**src/rtl/audio_pkg.sv**
```systemverilog
// -----------------------------------------------------------------------------
// audio_pkg
//   Shared definitions for the multichannel sample reducer.
//   - MODE_* : reduction mode encodings (2'b11 behaves as AVERAGE)
//   - state_e : framing FSM states
//   - extract_sample() : sign-extends the MSB-justified sample field of a beat
// -----------------------------------------------------------------------------
package audio_pkg;

  localparam logic [1:0] MODE_AVERAGE = 2'b00;
  localparam logic [1:0] MODE_SELECT  = 2'b01;
  localparam logic [1:0] MODE_PEAK    = 2'b10;

  typedef enum logic {
    ST_COLLECT = 1'b0,
    ST_RESYNC  = 1'b1
  } state_e;

  // The sample sits in the top sw bits of a dw-bit beat. Shifting it to the
  // top of a 64-bit word and arithmetically shifting back yields the
  // sign-extended value; callers size-cast the result to their sample width.
  function automatic logic signed [63:0] extract_sample(
    input logic [63:0] tdata,
    input int unsigned dw,
    input int unsigned sw
  );
    logic signed [63:0] t;
    t = signed'(tdata << (64 - dw));
    return t >>> (64 - sw);
  endfunction

endpackage

```
**src/rtl/sample_window_reducer.sv**
```systemverilog
// -----------------------------------------------------------------------------
// sample_window_reducer
//   Collapses a window of max(decim,1) completed frames into one result.
//   Controls (mode/sel/decim) are captured on the first frame of a window and
//   held until the window closes.
// Ports
//   i_clk, i_rst     : clock, synchronous active-high reset
//   i_frame_vld      : one completed, well-formed frame this cycle
//   i_avg            : floor average of the frame's channels
//   i_sel_val        : frame's sample on channel o_sel_eff
//   i_mode/i_sel/i_decim : live control inputs
//   o_sel_eff        : channel index in effect (sel >= NUM_CHANNELS -> 0)
//   o_load           : result valid (last frame of window)
//   o_result         : reduced mono sample
// -----------------------------------------------------------------------------
module sample_window_reducer
  import audio_pkg::*;
#(
  parameter int SAMPLE_WIDTH = 24,
  parameter int DECIM_WIDTH  = 8,
  parameter int NUM_CHANNELS = 2
) (
  input  logic                           i_clk,
  input  logic                           i_rst,
  input  logic                           i_frame_vld,
  input  logic signed [SAMPLE_WIDTH-1:0] i_avg,
  input  logic signed [SAMPLE_WIDTH-1:0] i_sel_val,
  input  logic [1:0]                     i_mode,
  input  logic [2:0]                     i_sel,
  input  logic [DECIM_WIDTH-1:0]         i_decim,
  output logic [((NUM_CHANNELS > 1) ? $clog2(NUM_CHANNELS) : 1)-1:0] o_sel_eff,
  output logic                           o_load,
  output logic signed [SAMPLE_WIDTH-1:0] o_result
);

  localparam int CH_W = (NUM_CHANNELS > 1) ? $clog2(NUM_CHANNELS) : 1;

  logic [DECIM_WIDTH-1:0]         r_win_cnt;
  logic [1:0]                     r_mode_h;
  logic [2:0]                     r_sel_h;
  logic [DECIM_WIDTH-1:0]         r_decim_h;
  logic signed [SAMPLE_WIDTH-1:0] r_peak;

  logic                           w_first;
  logic [1:0]                     w_mode;
  logic [2:0]                     w_sel_src;
  logic [DECIM_WIDTH-1:0]         w_decim;
  logic [DECIM_WIDTH-1:0]         w_win_len;
  logic                           w_win_last;
  logic signed [SAMPLE_WIDTH-1:0] w_fv;
  logic signed [SAMPLE_WIDTH-1:0] w_peak_nxt;

  // Magnitude one bit wider so that |most-negative| ranks above every other value.
  function automatic logic [SAMPLE_WIDTH:0] mag(input logic signed [SAMPLE_WIDTH-1:0] x);
    logic signed [SAMPLE_WIDTH:0] xe;
    xe = (SAMPLE_WIDTH+1)'(x);
    return (xe < 0) ? unsigned'(-xe) : unsigned'(xe);
  endfunction

  assign w_first    = (r_win_cnt == '0);
  assign w_mode     = w_first ? i_mode  : r_mode_h;
  assign w_sel_src  = w_first ? i_sel   : r_sel_h;
  assign w_decim    = w_first ? i_decim : r_decim_h;
  assign w_win_len  = (w_decim == '0) ? DECIM_WIDTH'(1) : w_decim;
  assign w_win_last = (r_win_cnt == (w_win_len - DECIM_WIDTH'(1)));

  assign o_sel_eff  = (32'(w_sel_src) >= 32'(NUM_CHANNELS)) ? '0 : w_sel_src[CH_W-1:0];

  // PEAK ranks frames by their AVERAGE reduction; a tie keeps the earlier frame.
  assign w_fv       = (w_mode == MODE_SELECT) ? i_sel_val : i_avg;
  assign w_peak_nxt = (w_first || (mag(w_fv) > mag(r_peak))) ? w_fv : r_peak;

  assign o_result   = (w_mode == MODE_PEAK) ? w_peak_nxt : w_fv;
  assign o_load     = i_frame_vld & w_win_last;

  always_ff @(posedge i_clk) begin
    if (i_rst) begin
      r_win_cnt <= '0;
    end else if (i_frame_vld) begin
      r_win_cnt <= w_win_last ? '0 : r_win_cnt + DECIM_WIDTH'(1);
    end
  end

  // Window state only matters once r_win_cnt is non-zero, so it needs no reset.
  always_ff @(posedge i_clk) begin
    if (i_frame_vld) begin
      r_peak <= w_peak_nxt;
      if (w_first) begin
        r_mode_h  <= i_mode;
        r_sel_h   <= i_sel;
        r_decim_h <= i_decim;
      end
    end
  end

endmodule

```
**src/rtl/axis_multichannel_sample_reducer.sv**
```systemverilog
// -----------------------------------------------------------------------------
// axis_multichannel_sample_reducer
//   Reduces NUM_CHANNELS-beat interleaved AXI4-Stream frames to one signed mono
//   sample per decimation window (AVERAGE / SELECT / PEAK), with backpressure.
// Ports
//   S_AXIS_ACLK, S_AXIS_ARESET : clock, synchronous active-high reset
//   S_AXIS_T*                  : input channel beats, TLAST on last channel
//   M_AXIS_T*                  : reduced sample stream
//   mode, sel, decim           : reduction controls, sampled per window
//   frame_err                  : 1-cycle pulse per malformed frame
//   frames_dropped             : saturating malformed-frame count
// -----------------------------------------------------------------------------
module axis_multichannel_sample_reducer
  import audio_pkg::*;
#(
  parameter int DATA_WIDTH   = 32,
  parameter int SAMPLE_WIDTH = 24,
  parameter int NUM_CHANNELS = 2,
  parameter int DECIM_WIDTH  = 8,
  parameter int CNT_WIDTH    = 16
) (
  input  logic                    S_AXIS_ACLK,
  input  logic                    S_AXIS_ARESET,
  input  logic [DATA_WIDTH-1:0]   S_AXIS_TDATA,
  input  logic                    S_AXIS_TVALID,
  input  logic                    S_AXIS_TLAST,
  output logic                    S_AXIS_TREADY,
  output logic [SAMPLE_WIDTH-1:0] M_AXIS_TDATA,
  output logic                    M_AXIS_TVALID,
  input  logic                    M_AXIS_TREADY,
  input  logic [1:0]              mode,
  input  logic [2:0]              sel,
  input  logic [DECIM_WIDTH-1:0]  decim,
  output logic                    frame_err,
  output logic [CNT_WIDTH-1:0]    frames_dropped
);

  localparam int LOG2_CH = $clog2(NUM_CHANNELS);
  localparam int CH_W    = (NUM_CHANNELS > 1) ? LOG2_CH : 1;
  localparam int SUM_W   = SAMPLE_WIDTH + LOG2_CH;
  localparam logic [CH_W-1:0] CH_LAST = CH_W'(NUM_CHANNELS - 1);

  state_e                         r_state, w_state_nxt;
  logic [CH_W-1:0]                r_ch_cnt, w_ch_nxt;
  logic signed [SUM_W-1:0]        r_sum;
  logic signed [SAMPLE_WIDTH-1:0] r_chan [NUM_CHANNELS];
  logic                           r_vld_p0;
  logic signed [SAMPLE_WIDTH-1:0] r_out_p0;
  logic                           r_err;
  logic [CNT_WIDTH-1:0]           r_drop;

  logic                           w_acc;
  logic                           w_collect;
  logic                           w_frame_done;
  logic                           w_err;
  logic                           w_clr;
  logic signed [SAMPLE_WIDTH-1:0] w_samp;
  logic signed [SUM_W-1:0]        w_sum_nxt;
  logic signed [SAMPLE_WIDTH-1:0] w_avg;
  logic signed [SAMPLE_WIDTH-1:0] w_sel_val;
  logic [CH_W-1:0]                w_sel_eff;
  logic                           w_load;
  logic signed [SAMPLE_WIDTH-1:0] w_result;

  function automatic logic signed [SAMPLE_WIDTH-1:0] avg_floor(input logic signed [SUM_W-1:0] s);
    return SAMPLE_WIDTH'(s >>> LOG2_CH);
  endfunction

  function automatic logic [CNT_WIDTH-1:0] sat_inc(input logic [CNT_WIDTH-1:0] c);
    return (c == '1) ? c : c + CNT_WIDTH'(1);
  endfunction

  assign S_AXIS_TREADY = ~S_AXIS_ARESET & (~r_vld_p0 | M_AXIS_TREADY);
  assign w_acc         = S_AXIS_TVALID & S_AXIS_TREADY;
  assign w_collect     = w_acc & (r_state == ST_COLLECT);

  assign w_samp    = SAMPLE_WIDTH'(extract_sample(64'(S_AXIS_TDATA), DATA_WIDTH, SAMPLE_WIDTH));
  assign w_sum_nxt = r_sum + SUM_W'(w_samp);
  assign w_avg     = avg_floor(w_sum_nxt);
  // The completing beat is not yet in r_chan, so take it from the bus.
  assign w_sel_val = (w_sel_eff == r_ch_cnt) ? w_samp : r_chan[w_sel_eff];

  always_comb begin
    w_state_nxt  = r_state;
    w_ch_nxt     = r_ch_cnt;
    w_frame_done = 1'b0;
    w_err        = 1'b0;
    w_clr        = 1'b0;
    if (w_acc) begin
      case (r_state)
        ST_COLLECT: begin
          if (r_ch_cnt == CH_LAST) begin
            w_ch_nxt = '0;
            w_clr    = 1'b1;
            if (S_AXIS_TLAST) begin
              w_frame_done = 1'b1;
            end else begin
              w_err       = 1'b1;
              w_state_nxt = ST_RESYNC;
            end
          end else if (S_AXIS_TLAST) begin
            w_err    = 1'b1;
            w_ch_nxt = '0;
            w_clr    = 1'b1;
          end else begin
            w_ch_nxt = r_ch_cnt + CH_W'(1);
          end
        end
        ST_RESYNC: begin
          if (S_AXIS_TLAST) begin
            w_state_nxt = ST_COLLECT;
            w_ch_nxt    = '0;
          end
        end
        default: w_state_nxt = ST_COLLECT;
      endcase
    end
  end

  always_ff @(posedge S_AXIS_ACLK) begin
    if (S_AXIS_ARESET) begin
      r_state  <= ST_COLLECT;
      r_ch_cnt <= '0;
    end else begin
      r_state  <= w_state_nxt;
      r_ch_cnt <= w_ch_nxt;
    end
  end

  always_ff @(posedge S_AXIS_ACLK) begin
    if (S_AXIS_ARESET) begin
      r_sum <= '0;
    end else if (w_clr) begin
      r_sum <= '0;
    end else if (w_collect) begin
      r_sum <= w_sum_nxt;
    end
  end

  always_ff @(posedge S_AXIS_ACLK) begin
    if (w_collect) begin
      r_chan[r_ch_cnt] <= w_samp;
    end
  end

  sample_window_reducer #(
    .SAMPLE_WIDTH (SAMPLE_WIDTH),
    .DECIM_WIDTH  (DECIM_WIDTH),
    .NUM_CHANNELS (NUM_CHANNELS)
  ) u_reducer (
    .i_clk       (S_AXIS_ACLK),
    .i_rst       (S_AXIS_ARESET),
    .i_frame_vld (w_frame_done),
    .i_avg       (w_avg),
    .i_sel_val   (w_sel_val),
    .i_mode      (mode),
    .i_sel       (sel),
    .i_decim     (decim),
    .o_sel_eff   (w_sel_eff),
    .o_load      (w_load),
    .o_result    (w_result)
  );

  // ---- stage p0: output holding register ----
  // A load only happens when the previous result is gone or leaving this cycle.
  always_ff @(posedge S_AXIS_ACLK) begin
    if (S_AXIS_ARESET) begin
      r_vld_p0 <= 1'b0;
      r_out_p0 <= '0;
      r_err    <= 1'b0;
      r_drop   <= '0;
    end else begin
      if (w_load) begin
        r_vld_p0 <= 1'b1;
        r_out_p0 <= w_result;
      end else if (M_AXIS_TREADY) begin
        r_vld_p0 <= 1'b0;
      end
      r_err <= w_err;
      if (w_err) begin
        r_drop <= sat_inc(r_drop);
      end
    end
  end

  assign M_AXIS_TVALID  = r_vld_p0;
  assign M_AXIS_TDATA   = r_out_p0;
  assign frame_err      = r_err;
  assign frames_dropped = r_drop;

endmodule

```
**config.mk**
```make
export PLATFORM = asap7
export DESIGN_NAME = axis_multichannel_sample_reducer
export DESIGN_NICKNAME = d
export VERILOG_FILES = /design/src/rtl/audio_pkg.sv /design/src/rtl/sample_window_reducer.sv /design/src/rtl/axis_multichannel_sample_reducer.sv
export SDC_FILE = /design/constraint.sdc
export NUM_CORES = 1
export LEC_CHECK = 0
export BUFFER_PORTS_ARGS = -buffer_cell BUFx2_ASAP7_75t_R
export CORE_ASPECT_RATIO = 1.4
export CORE_MARGIN = 1
export CORE_UTILIZATION = 45
export CORNER = TC
export CTS_CLUSTER_DIAMETER = 15
export CTS_CLUSTER_SIZE = 25
export DETAILED_ROUTE_END_ITERATION = 16
export PLACE_DENSITY = 0.67
export SKIP_LAST_GASP = 1
export SLEW_MARGIN = 20
export SYNTH_ARGS = -nofsm -noshare
export SYNTH_HDL_FRONTEND = slang
export SYNTH_SLANG_ARGS = --single-unit
```
**constraint.sdc**
```tcl
# times in ps, capacitances in fF
create_clock -name S_AXIS_ACLK -period 1550 [get_ports S_AXIS_ACLK]
set_clock_uncertainty 15 [all_clocks]
set_input_delay 232.5 -clock S_AXIS_ACLK [delete_from_list [all_inputs] [get_ports S_AXIS_ACLK]]
set_output_delay 232.5 -clock S_AXIS_ACLK [all_outputs]
set_load 1 [all_outputs]
```
==> impl_metrics.env, run 1 <==
export IMPL_worstSetupPathType="primary input to flop"
export IMPL_worstMarginPinSlew_ps=241
export IMPL_setup_tns_final_ps=0
export IMPL_vias_per_cell=8.07
export IMPL_areaGrowthSynthToFinish_pct=6.33
export IMPL_cp_slowest_cell="OAI21x1_ASAP7_75t_R"
export IMPL_cellLeakagePower_nw=183
export IMPL_grt_ovfl_total=0
export IMPL_synthesis_yosys_warnings=1
export IMPL_cts_tree="done"
export IMPL_fill_cells=2330
export IMPL_mostFrequentLayoutCells="DFFHQNx1_ASAP7_75t_R (162), AO21x1_ASAP7_75t_R (162), INVx1_ASAP7_75t_R (147)"
export IMPL_hpwlAfterDp_mm=3.40
export IMPL_grt_first_pass_wirelength_mm=7.03
export IMPL_ys_flop_type="DFFHQNx1_ASAP7_75t_R"
export IMPL_startpoint_type="primary input"
export IMPL_antenna_cells_inserted=0
export IMPL_postCtsHoldBufs=0
export IMPL_layout_cell_area_non_filler_um2=218
export IMPL_clkSlewWorstSetupHoldPaths_ps=14
export IMPL_fmax_mhz=885
export IMPL_slew_headroom_pct=24.7
export IMPL_slew_viol_final=0
export IMPL_cts_root_buffer="BUFx8_ASAP7_75t_R"
export IMPL_htreeDepth=4
export IMPL_netlist_instances=1712
export IMPL_grt_pass1_vias=14100
export IMPL_pin_count=93
export IMPL_critical_path_max_fanout=26
export IMPL_post_synthesis_cell_type_with_the_largest_combined_area="DFFHQNx1_ASAP7_75t_R"
export IMPL_dieHeight_um=27.2
export IMPL_path_cells="BUFx2, NOR2x1, AND4x1, BUFx3, NOR2x1, BUFx3, AO21x1, NAND3x1, AND5x1, AND4x1, AND4x1, AND5x1, AND5x1, XNOR2x2, AND4x1, OA211x2, OR4x1, OAI21x1, INVx2, OA21x2"
export IMPL_dr_pass1_iters=4
export IMPL_worst_endpoint_arrival_ps=1183
export IMPL_finalWeightedCongestion=0.618
export IMPL_final_min_clock_period_ps=1129
export IMPL_synthDominantCellAreaShare_pct=23.1
export IMPL_drv_max_cap_violation_count=0
export IMPL_die_width_um=20.0
export IMPL_cts_buffer_depth=2
export IMPL_post_cts_repair_setup_buffers=0
export IMPL_max_stage_delay_ps=93
export IMPL_die_area_um2=546
export IMPL_globalRouteTotalUtil_pct=9.84
export IMPL_critical_path_n_buffers_inverters=4
export IMPL_placement_rows=93
export IMPL_power_ir_vdd_worst_mv=1.22
export IMPL_syn_cell_area_um2=205
export IMPL_power_per_cell_area_mw_per_mm2=2690
export IMPL_drtAntennaViolNets=0
export IMPL_final_setup_viol_count=0
export IMPL_timing_final_crit_share_pct=72.9
export IMPL_cts_sinks=162
export IMPL_worst_ep_required_time_ps=1604
export IMPL_synthesis_nets=1763
export IMPL_outcome="finished, final reports clean"
export IMPL_totalWireLength_mm=4.51
export IMPL_post_dp_cell_area_um2=209
export IMPL_cts_buffers=17
export IMPL_share_of_synthesized_flip_flops_with_an_asynchronous_set_or_reset_pct=0
export IMPL_placement_io_buffers=84
export IMPL_syn_avg_cell_area_um2=0.120
export IMPL_ys_types=47
export IMPL_synth_seq_cells=162
export IMPL_core_area_um2=452
export IMPL_hp_class="flop to flop"
export IMPL_drt_wirelength_per_cell_um=2.35
export IMPL_timing_critical_path_to_type="flop"
export IMPL_drive_above_1_share_pct=31.9
export IMPL_part_of_the_yosys_area_used_for_sequential_elements_pct=23.1
export IMPL_grt_start_max_net_pins=52
export IMPL_initial_utilization_pct=45.4
export IMPL_drt_first_iter_violations=343
export IMPL_count_of_unresolved_drc_violations_after_routing=0
export IMPL_num_vias=15500
export IMPL_netlist_top_cells_area="DFFHQNx1_ASAP7_75t_R (23%), XNOR2x2_ASAP7_75t_R (7.8%), AO21x1_ASAP7_75t_R (7.0%)"
export IMPL_insertion_delay_ps=86
export IMPL_grt_setup_unrepaired="false"
export IMPL_path_delay_family="simple AND/OR/NAND/NOR gates"
export IMPL_postCtsResizedCells=0
export IMPL_path_common_cell="AND4x1_ASAP7_75t_R"
export IMPL_finalHoldViolations=0
export IMPL_num_nets_final=1774
cell type report:
class	count	area, um2	area share, %
Clock inverter	8	1.75	0.803
Tap cell	186	5.42	2.49
Timing Repair Buffer	97	7.26	3.33
Multi-Input combinational cell	1297	143	65.6
Inverter	148	6.49	2.98
Sequential cell	162	47.2	21.7
Clock buffer	23	6.78	3.11
registers in the layout, indices dropped and copies added (netlist names), 3 cells and up:
signal,flops
u_reducer.r_win_cnt,8
u_reducer.r_peak,24
u_reducer.r_sel_h,3
r_chan,48
frames_dropped,16
M_AXIS_TDATA,24
u_reducer.r_decim_h,8
r_sum,25
Yosys cell counts (3+ instances only):
cell	n
AO222x2_ASAP7_75t_R	3
AO22x1_ASAP7_75t_R	12
OAI21x1_ASAP7_75t_R	34
NOR3x1_ASAP7_75t_R	42
AO21x1_ASAP7_75t_R	163
BUFx2_ASAP7_75t_R	95
AND3x1_ASAP7_75t_R	89
OR3x1_ASAP7_75t_R	105
OR2x2_ASAP7_75t_R	43
DFFHQNx1_ASAP7_75t_R	162
OAI22x1_ASAP7_75t_R	5
AND2x2_ASAP7_75t_R	93
AO31x2_ASAP7_75t_R	5
AO22x2_ASAP7_75t_R	3
MAJx2_ASAP7_75t_R	10
AOI22x1_ASAP7_75t_R	7
OR5x1_ASAP7_75t_R	10
AND4x1_ASAP7_75t_R	46
INVx1_ASAP7_75t_R	147
OA211x2_ASAP7_75t_R	67
AOI221x1_ASAP7_75t_R	7
AOI211x1_ASAP7_75t_R	14
NAND3x1_ASAP7_75t_R	8
AO211x2_ASAP7_75t_R	15
NOR2x1_ASAP7_75t_R	126
XNOR2x2_ASAP7_75t_R	99
OA21x2_ASAP7_75t_R	47
OA31x2_ASAP7_75t_R	10
XOR2x2_ASAP7_75t_R	19
OR4x1_ASAP7_75t_R	31
AO32x1_ASAP7_75t_R	16
AOI21x1_ASAP7_75t_R	29
NAND2x1_ASAP7_75t_R	97
BUFx3_ASAP7_75t_R	6
AND5x1_ASAP7_75t_R	13
AO221x1_ASAP7_75t_R	19
final timing paths:
path / from / end / slack, ps / cells past startpoint
max: sel[2] / u_reducer.r_peak[21]$_DFFE_PP_ / 421 / 20
min: u_reducer.r_decim_h[1]$_DFFE_PP_ / u_reducer.r_decim_h[1]$_DFFE_PP_ / 38 / 1
min reg2reg: u_reducer.r_decim_h[1]$_DFFE_PP_ / u_reducer.r_decim_h[1]$_DFFE_PP_ / 38 / 1
max reg2reg: u_reducer.r_win_cnt[5]$_SDFFE_PP0P_ / u_reducer.r_peak[21]$_DFFE_PP_ / 458 / 19
kinds of logic (layout without fill, tap and decap cells):
kind of cell	after synthesis	after routing	synth area share, %
simple gates	706	706	32.9
compound gates	462	462	26.8
buf+inv	253	276	7.20
flops	162	162	23.1
xor+xnor	118	118	9.24
fa+ha+maj	11	11	0.740
per-layer routing:
metal  track usage (%)  routed length, um
M2                21.5               1720
M7                   0                  0
M6                   0                  0
M4                2.45                366
M3                21.6               2330
M5                1.88                 89
per-stage QoR:
stage	instances	setup WS [ps]	util (%)	power (mW)	hold WS [ps]
2_1_floorplan	1712	601	-	0.406	36.4
3_3_place_gp	1890	361	46.4	0.427	37.8
3_5_place_dp	1890	358	46.4	0.430	38.5
4_1_cts	1921	432	48.2	0.586	38.5
5_1_grt	1921	401	48.2	0.602	39.8
6_report	1921	421	48.2	0.586	38.1
where the power goes:
group	switching, mW	internal [mW]
Clock	0.0603	0.0967
Sequential	0.0197	0.156
Combinational	0.125	0.128
Note: power is estimated with default switching activity, not from simulation.
==> inputs of run 2 (changes only) <==
--- a/config.mk
+++ b/config.mk
@@ -13,7 +13,7 @@
 export CTS_CLUSTER_DIAMETER = 15
 export CTS_CLUSTER_SIZE = 25
 export DETAILED_ROUTE_END_ITERATION = 16
-export PLACE_DENSITY = 0.67
+export PLACE_DENSITY = 0.69
 export SKIP_LAST_GASP = 1
 export SLEW_MARGIN = 20
 export SYNTH_ARGS = -nofsm -noshare
==> constraint.sdc (replaced) <==
# times in ps, capacitances in fF
create_clock -name S_AXIS_ACLK -period 1020 [get_ports S_AXIS_ACLK]
set_clock_uncertainty 15 [all_clocks]
set_input_delay 153 -clock S_AXIS_ACLK [delete_from_list [all_inputs] [get_ports S_AXIS_ACLK]]
set_output_delay 153 -clock S_AXIS_ACLK [all_outputs]
set_load 1 [all_outputs]
==> run 2 against run 1 <==
Net effect: design area up 0.76%; final cell count is 0.62% higher; sequential share of layout area fell by 0.16 points; critical path type is now flop to flop.
==> impl_metrics.env, run 2 (synthesis results as in run 1) <==
export IMPL_outcome="finished, final reports clean"
export IMPL_power_ir_vdd_worst_mv=1.74
export IMPL_cts_tree="done"
export IMPL_worstSetupPathType="flop to flop"
export IMPL_grt_start_max_net_pins=52
export IMPL_core_area_um2=452
export IMPL_cts_buffers=17
export IMPL_critPathLaunch="u_reducer.r_win_cnt[5]$_SDFFE_PP0P_"
export IMPL_max_flop_register="r_chan"
export IMPL_critical_path_max_fanout=48
export IMPL_final_min_clock_period_ps=927
export IMPL_r2r_end="M_AXIS_TDATA[16]$_SDFFE_PP0P_"
export IMPL_setup_tns_final_ps=0
export IMPL_worst_endpoint_arrival_ps=984
export IMPL_final_setup_viol_count=0
export IMPL_postCtsResizedCells=0
export IMPL_slew_viol_final=0
export IMPL_final_core_util_pct=48.6
export IMPL_hp_class="flop to flop"
export IMPL_areaGrowthSynthToFinish_pct=7.14
export IMPL_drtAntennaViolNets=0
export IMPL_mostFrequentLayoutCells="DFFHQNx1_ASAP7_75t_R (162), AO21x1_ASAP7_75t_R (162), INVx1_ASAP7_75t_R (147)"
export IMPL_num_vias=15400
export IMPL_pin_count=93
export IMPL_endpoint_worst_hold="u_reducer.r_decim_h[1]$_DFFE_PP_"
export IMPL_die_area_um2=546
export IMPL_num_nets_final=1785
export IMPL_fill_cells=2268
export IMPL_finalHoldViolations=0
export IMPL_grt_setup_unrepaired="false"
export IMPL_initial_utilization_pct=45.4
export IMPL_worst_ep_required_time_ps=1077
export IMPL_placement_rows=93
export IMPL_finalPower_uw=883
export IMPL_totalWireLength_mm=4.47
export IMPL_startpoint_type="flop"
export IMPL_dieHeight_um=27.2
export IMPL_postCtsHoldBufs=0
export IMPL_placement_io_buffers=84
export IMPL_drt_wirelength_per_cell_um=2.31
export IMPL_crit_reg2reg_launch="u_reducer.r_win_cnt[5]$_SDFFE_PP0P_"
export IMPL_htreeDepth=4
export IMPL_p_sw_uw=317
export IMPL_grt_first_pass_wirelength_mm=6.98
export IMPL_grt_pass1_vias=14000
export IMPL_slew_headroom_pct=31.3
export IMPL_r2r_setup_slack_ps=93
export IMPL_worstMarginPinSlew_ps=220
export IMPL_switching_portion_of_total_power_pct=35.9
export IMPL_timing_critical_path_to_type="flop"
export IMPL_cts_root_buffer="BUFx8_ASAP7_75t_R"
export IMPL_share_seq_of_total_power_pct=29.9
export IMPL_globalRouteTotalUtil_pct=9.79
export IMPL_clkSlewWorstSetupHoldPaths_ps=16
export IMPL_cellLeakagePower_nw=184
export IMPL_grt_ovfl_total=0
export IMPL_largest_register_ffs=48
export IMPL_cts_buffer_depth=2
export IMPL_drv_max_cap_violation_count=0
export IMPL_power_report_internal_total_uw=565
export IMPL_comb_power_share_pct=44.1
export IMPL_count_of_unresolved_drc_violations_after_routing=0
export IMPL_finalWeightedCongestion=0.630
export IMPL_fmax_mhz=1080
export IMPL_share_clk_of_total_power_pct=26.0
export IMPL_timing_final_crit_share_pct=90.9
export IMPL_drt_first_iter_violations=355
export IMPL_post_cts_repair_setup_buffers=0
export IMPL_dr_pass1_iters=4
export IMPL_timing_reg2reg_worst_path_depth=18
export IMPL_power_per_cell_area_mw_per_mm2=4020
export IMPL_cts_sinks=162
export IMPL_min_from="u_reducer.r_decim_h[1]$_DFFE_PP_"
export IMPL_largestRegisters="r_chan (48), r_sum (25)"
export IMPL_die_width_um=20.0
export IMPL_insertion_delay_ps=85
export IMPL_hpwlAfterDp_mm=3.43
export IMPL_vias_per_cell=7.96
export IMPL_worstHoldPathCells=1
export IMPL_drive_above_1_share_pct=32.3
export IMPL_antenna_cells_inserted=0
-- run 2: cell count changes in the layout (fill, tap and decap cells not counted), sizes merged --
| cell | previous run | this run |
|---|---|---|
| BUF | 120 | 127 |
| CKINVDC | 4 | 8 |
| INV | 152 | 153 |
-- run 2: per-layer routing --
layer / routed length (um) / share of wire [%] / vias up / track usage [%]
M7: 0 / 0 / - / 0
M6: 0 / 0 / 0 / 0
M5: 86 / 1.9 / 2 / 1.79
M4: 342 / 7.6 / 71 / 2.12
M3: 2360 / 53 / 778 / 22.1
M2: 1680 / 38 / 8411 / 21.0
M1: - / - / 6126 / -
-- run 2: cell type report --
class / instances / area [um2] / area share [%]
Sequential cell: 162 / 47.2 / 21.5
Tap cell: 186 / 5.42 / 2.47
Multi-Input combinational cell: 1297 / 143 / 65.1
Timing Repair Buffer: 108 / 8.46 / 3.85
Clock inverter: 13 / 3.13 / 1.43
Inverter: 148 / 6.49 / 2.96
Clock buffer: 19 / 5.86 / 2.67
-- run 2: worst max path at each step --
stage	to	slack, ps	cells past startpoint
finish	M_AXIS_TDATA[16]$_SDFFE_PP0P_	93	18
global route	M_AXIS_TDATA[21]$_SDFFE_PP0P_	75	18
CTS	u_reducer.r_peak[22]$_DFFE_PP_	100	18
detailed placement	u_reducer.r_peak[22]$_DFFE_PP_	56	19
global placement	u_reducer.r_peak[21]$_DFFE_PP_	61	19
floorplan	u_reducer.r_peak[20]$_DFFE_PP_	151	19
-- run 2: power groups by stage --
stage                     clock network (mW)  logic, mW  registers (mW)
after CTS                              0.232      0.386           0.264
final                                  0.229      0.389           0.264
after global routing                   0.238      0.404           0.266
after floorplan                            0      0.351           0.266
after global placement                     0      0.380           0.270
after detailed placement                   0      0.384           0.270
-- run 2: metrics by stage --
step           cells  hold slack [ps]  setup WS (ps)  instance area [um2]
6_report        1933             37.7           93.3                  219
4_1_cts         1931             38.1           99.5                  219
3_5_place_dp    1899             38.1           55.7                  210
2_1_floorplan   1712             36.4            151                  205
3_3_place_gp    1899             37.9           60.7                  210
5_1_grt         1933             40.3           74.7                  219
-- run 2: worst max-delay path: stages (launching register included) --
cell and delay [ps]:
DFFHQNx1_ASAP7_75t_R 74, AND4x1_ASAP7_75t_R 60, AND4x1_ASAP7_75t_R 59, NOR2x1_ASAP7_75t_R 71, AO21x1_ASAP7_75t_R 45, NAND3x1_ASAP7_75t_R 21
AND5x1_ASAP7_75t_R 57, AND4x1_ASAP7_75t_R 60, AND4x1_ASAP7_75t_R 53, AND5x1_ASAP7_75t_R 46, AND5x1_ASAP7_75t_R 53, XNOR2x2_ASAP7_75t_R 40
AND4x1_ASAP7_75t_R 22, OA211x2_ASAP7_75t_R 41, OR4x1_ASAP7_75t_R 42, OAI22x1_ASAP7_75t_R 18, BUFx6f_ASAP7_75t_R 46, NOR3x1_ASAP7_75t_R 34
AO221x1_ASAP7_75t_R 35
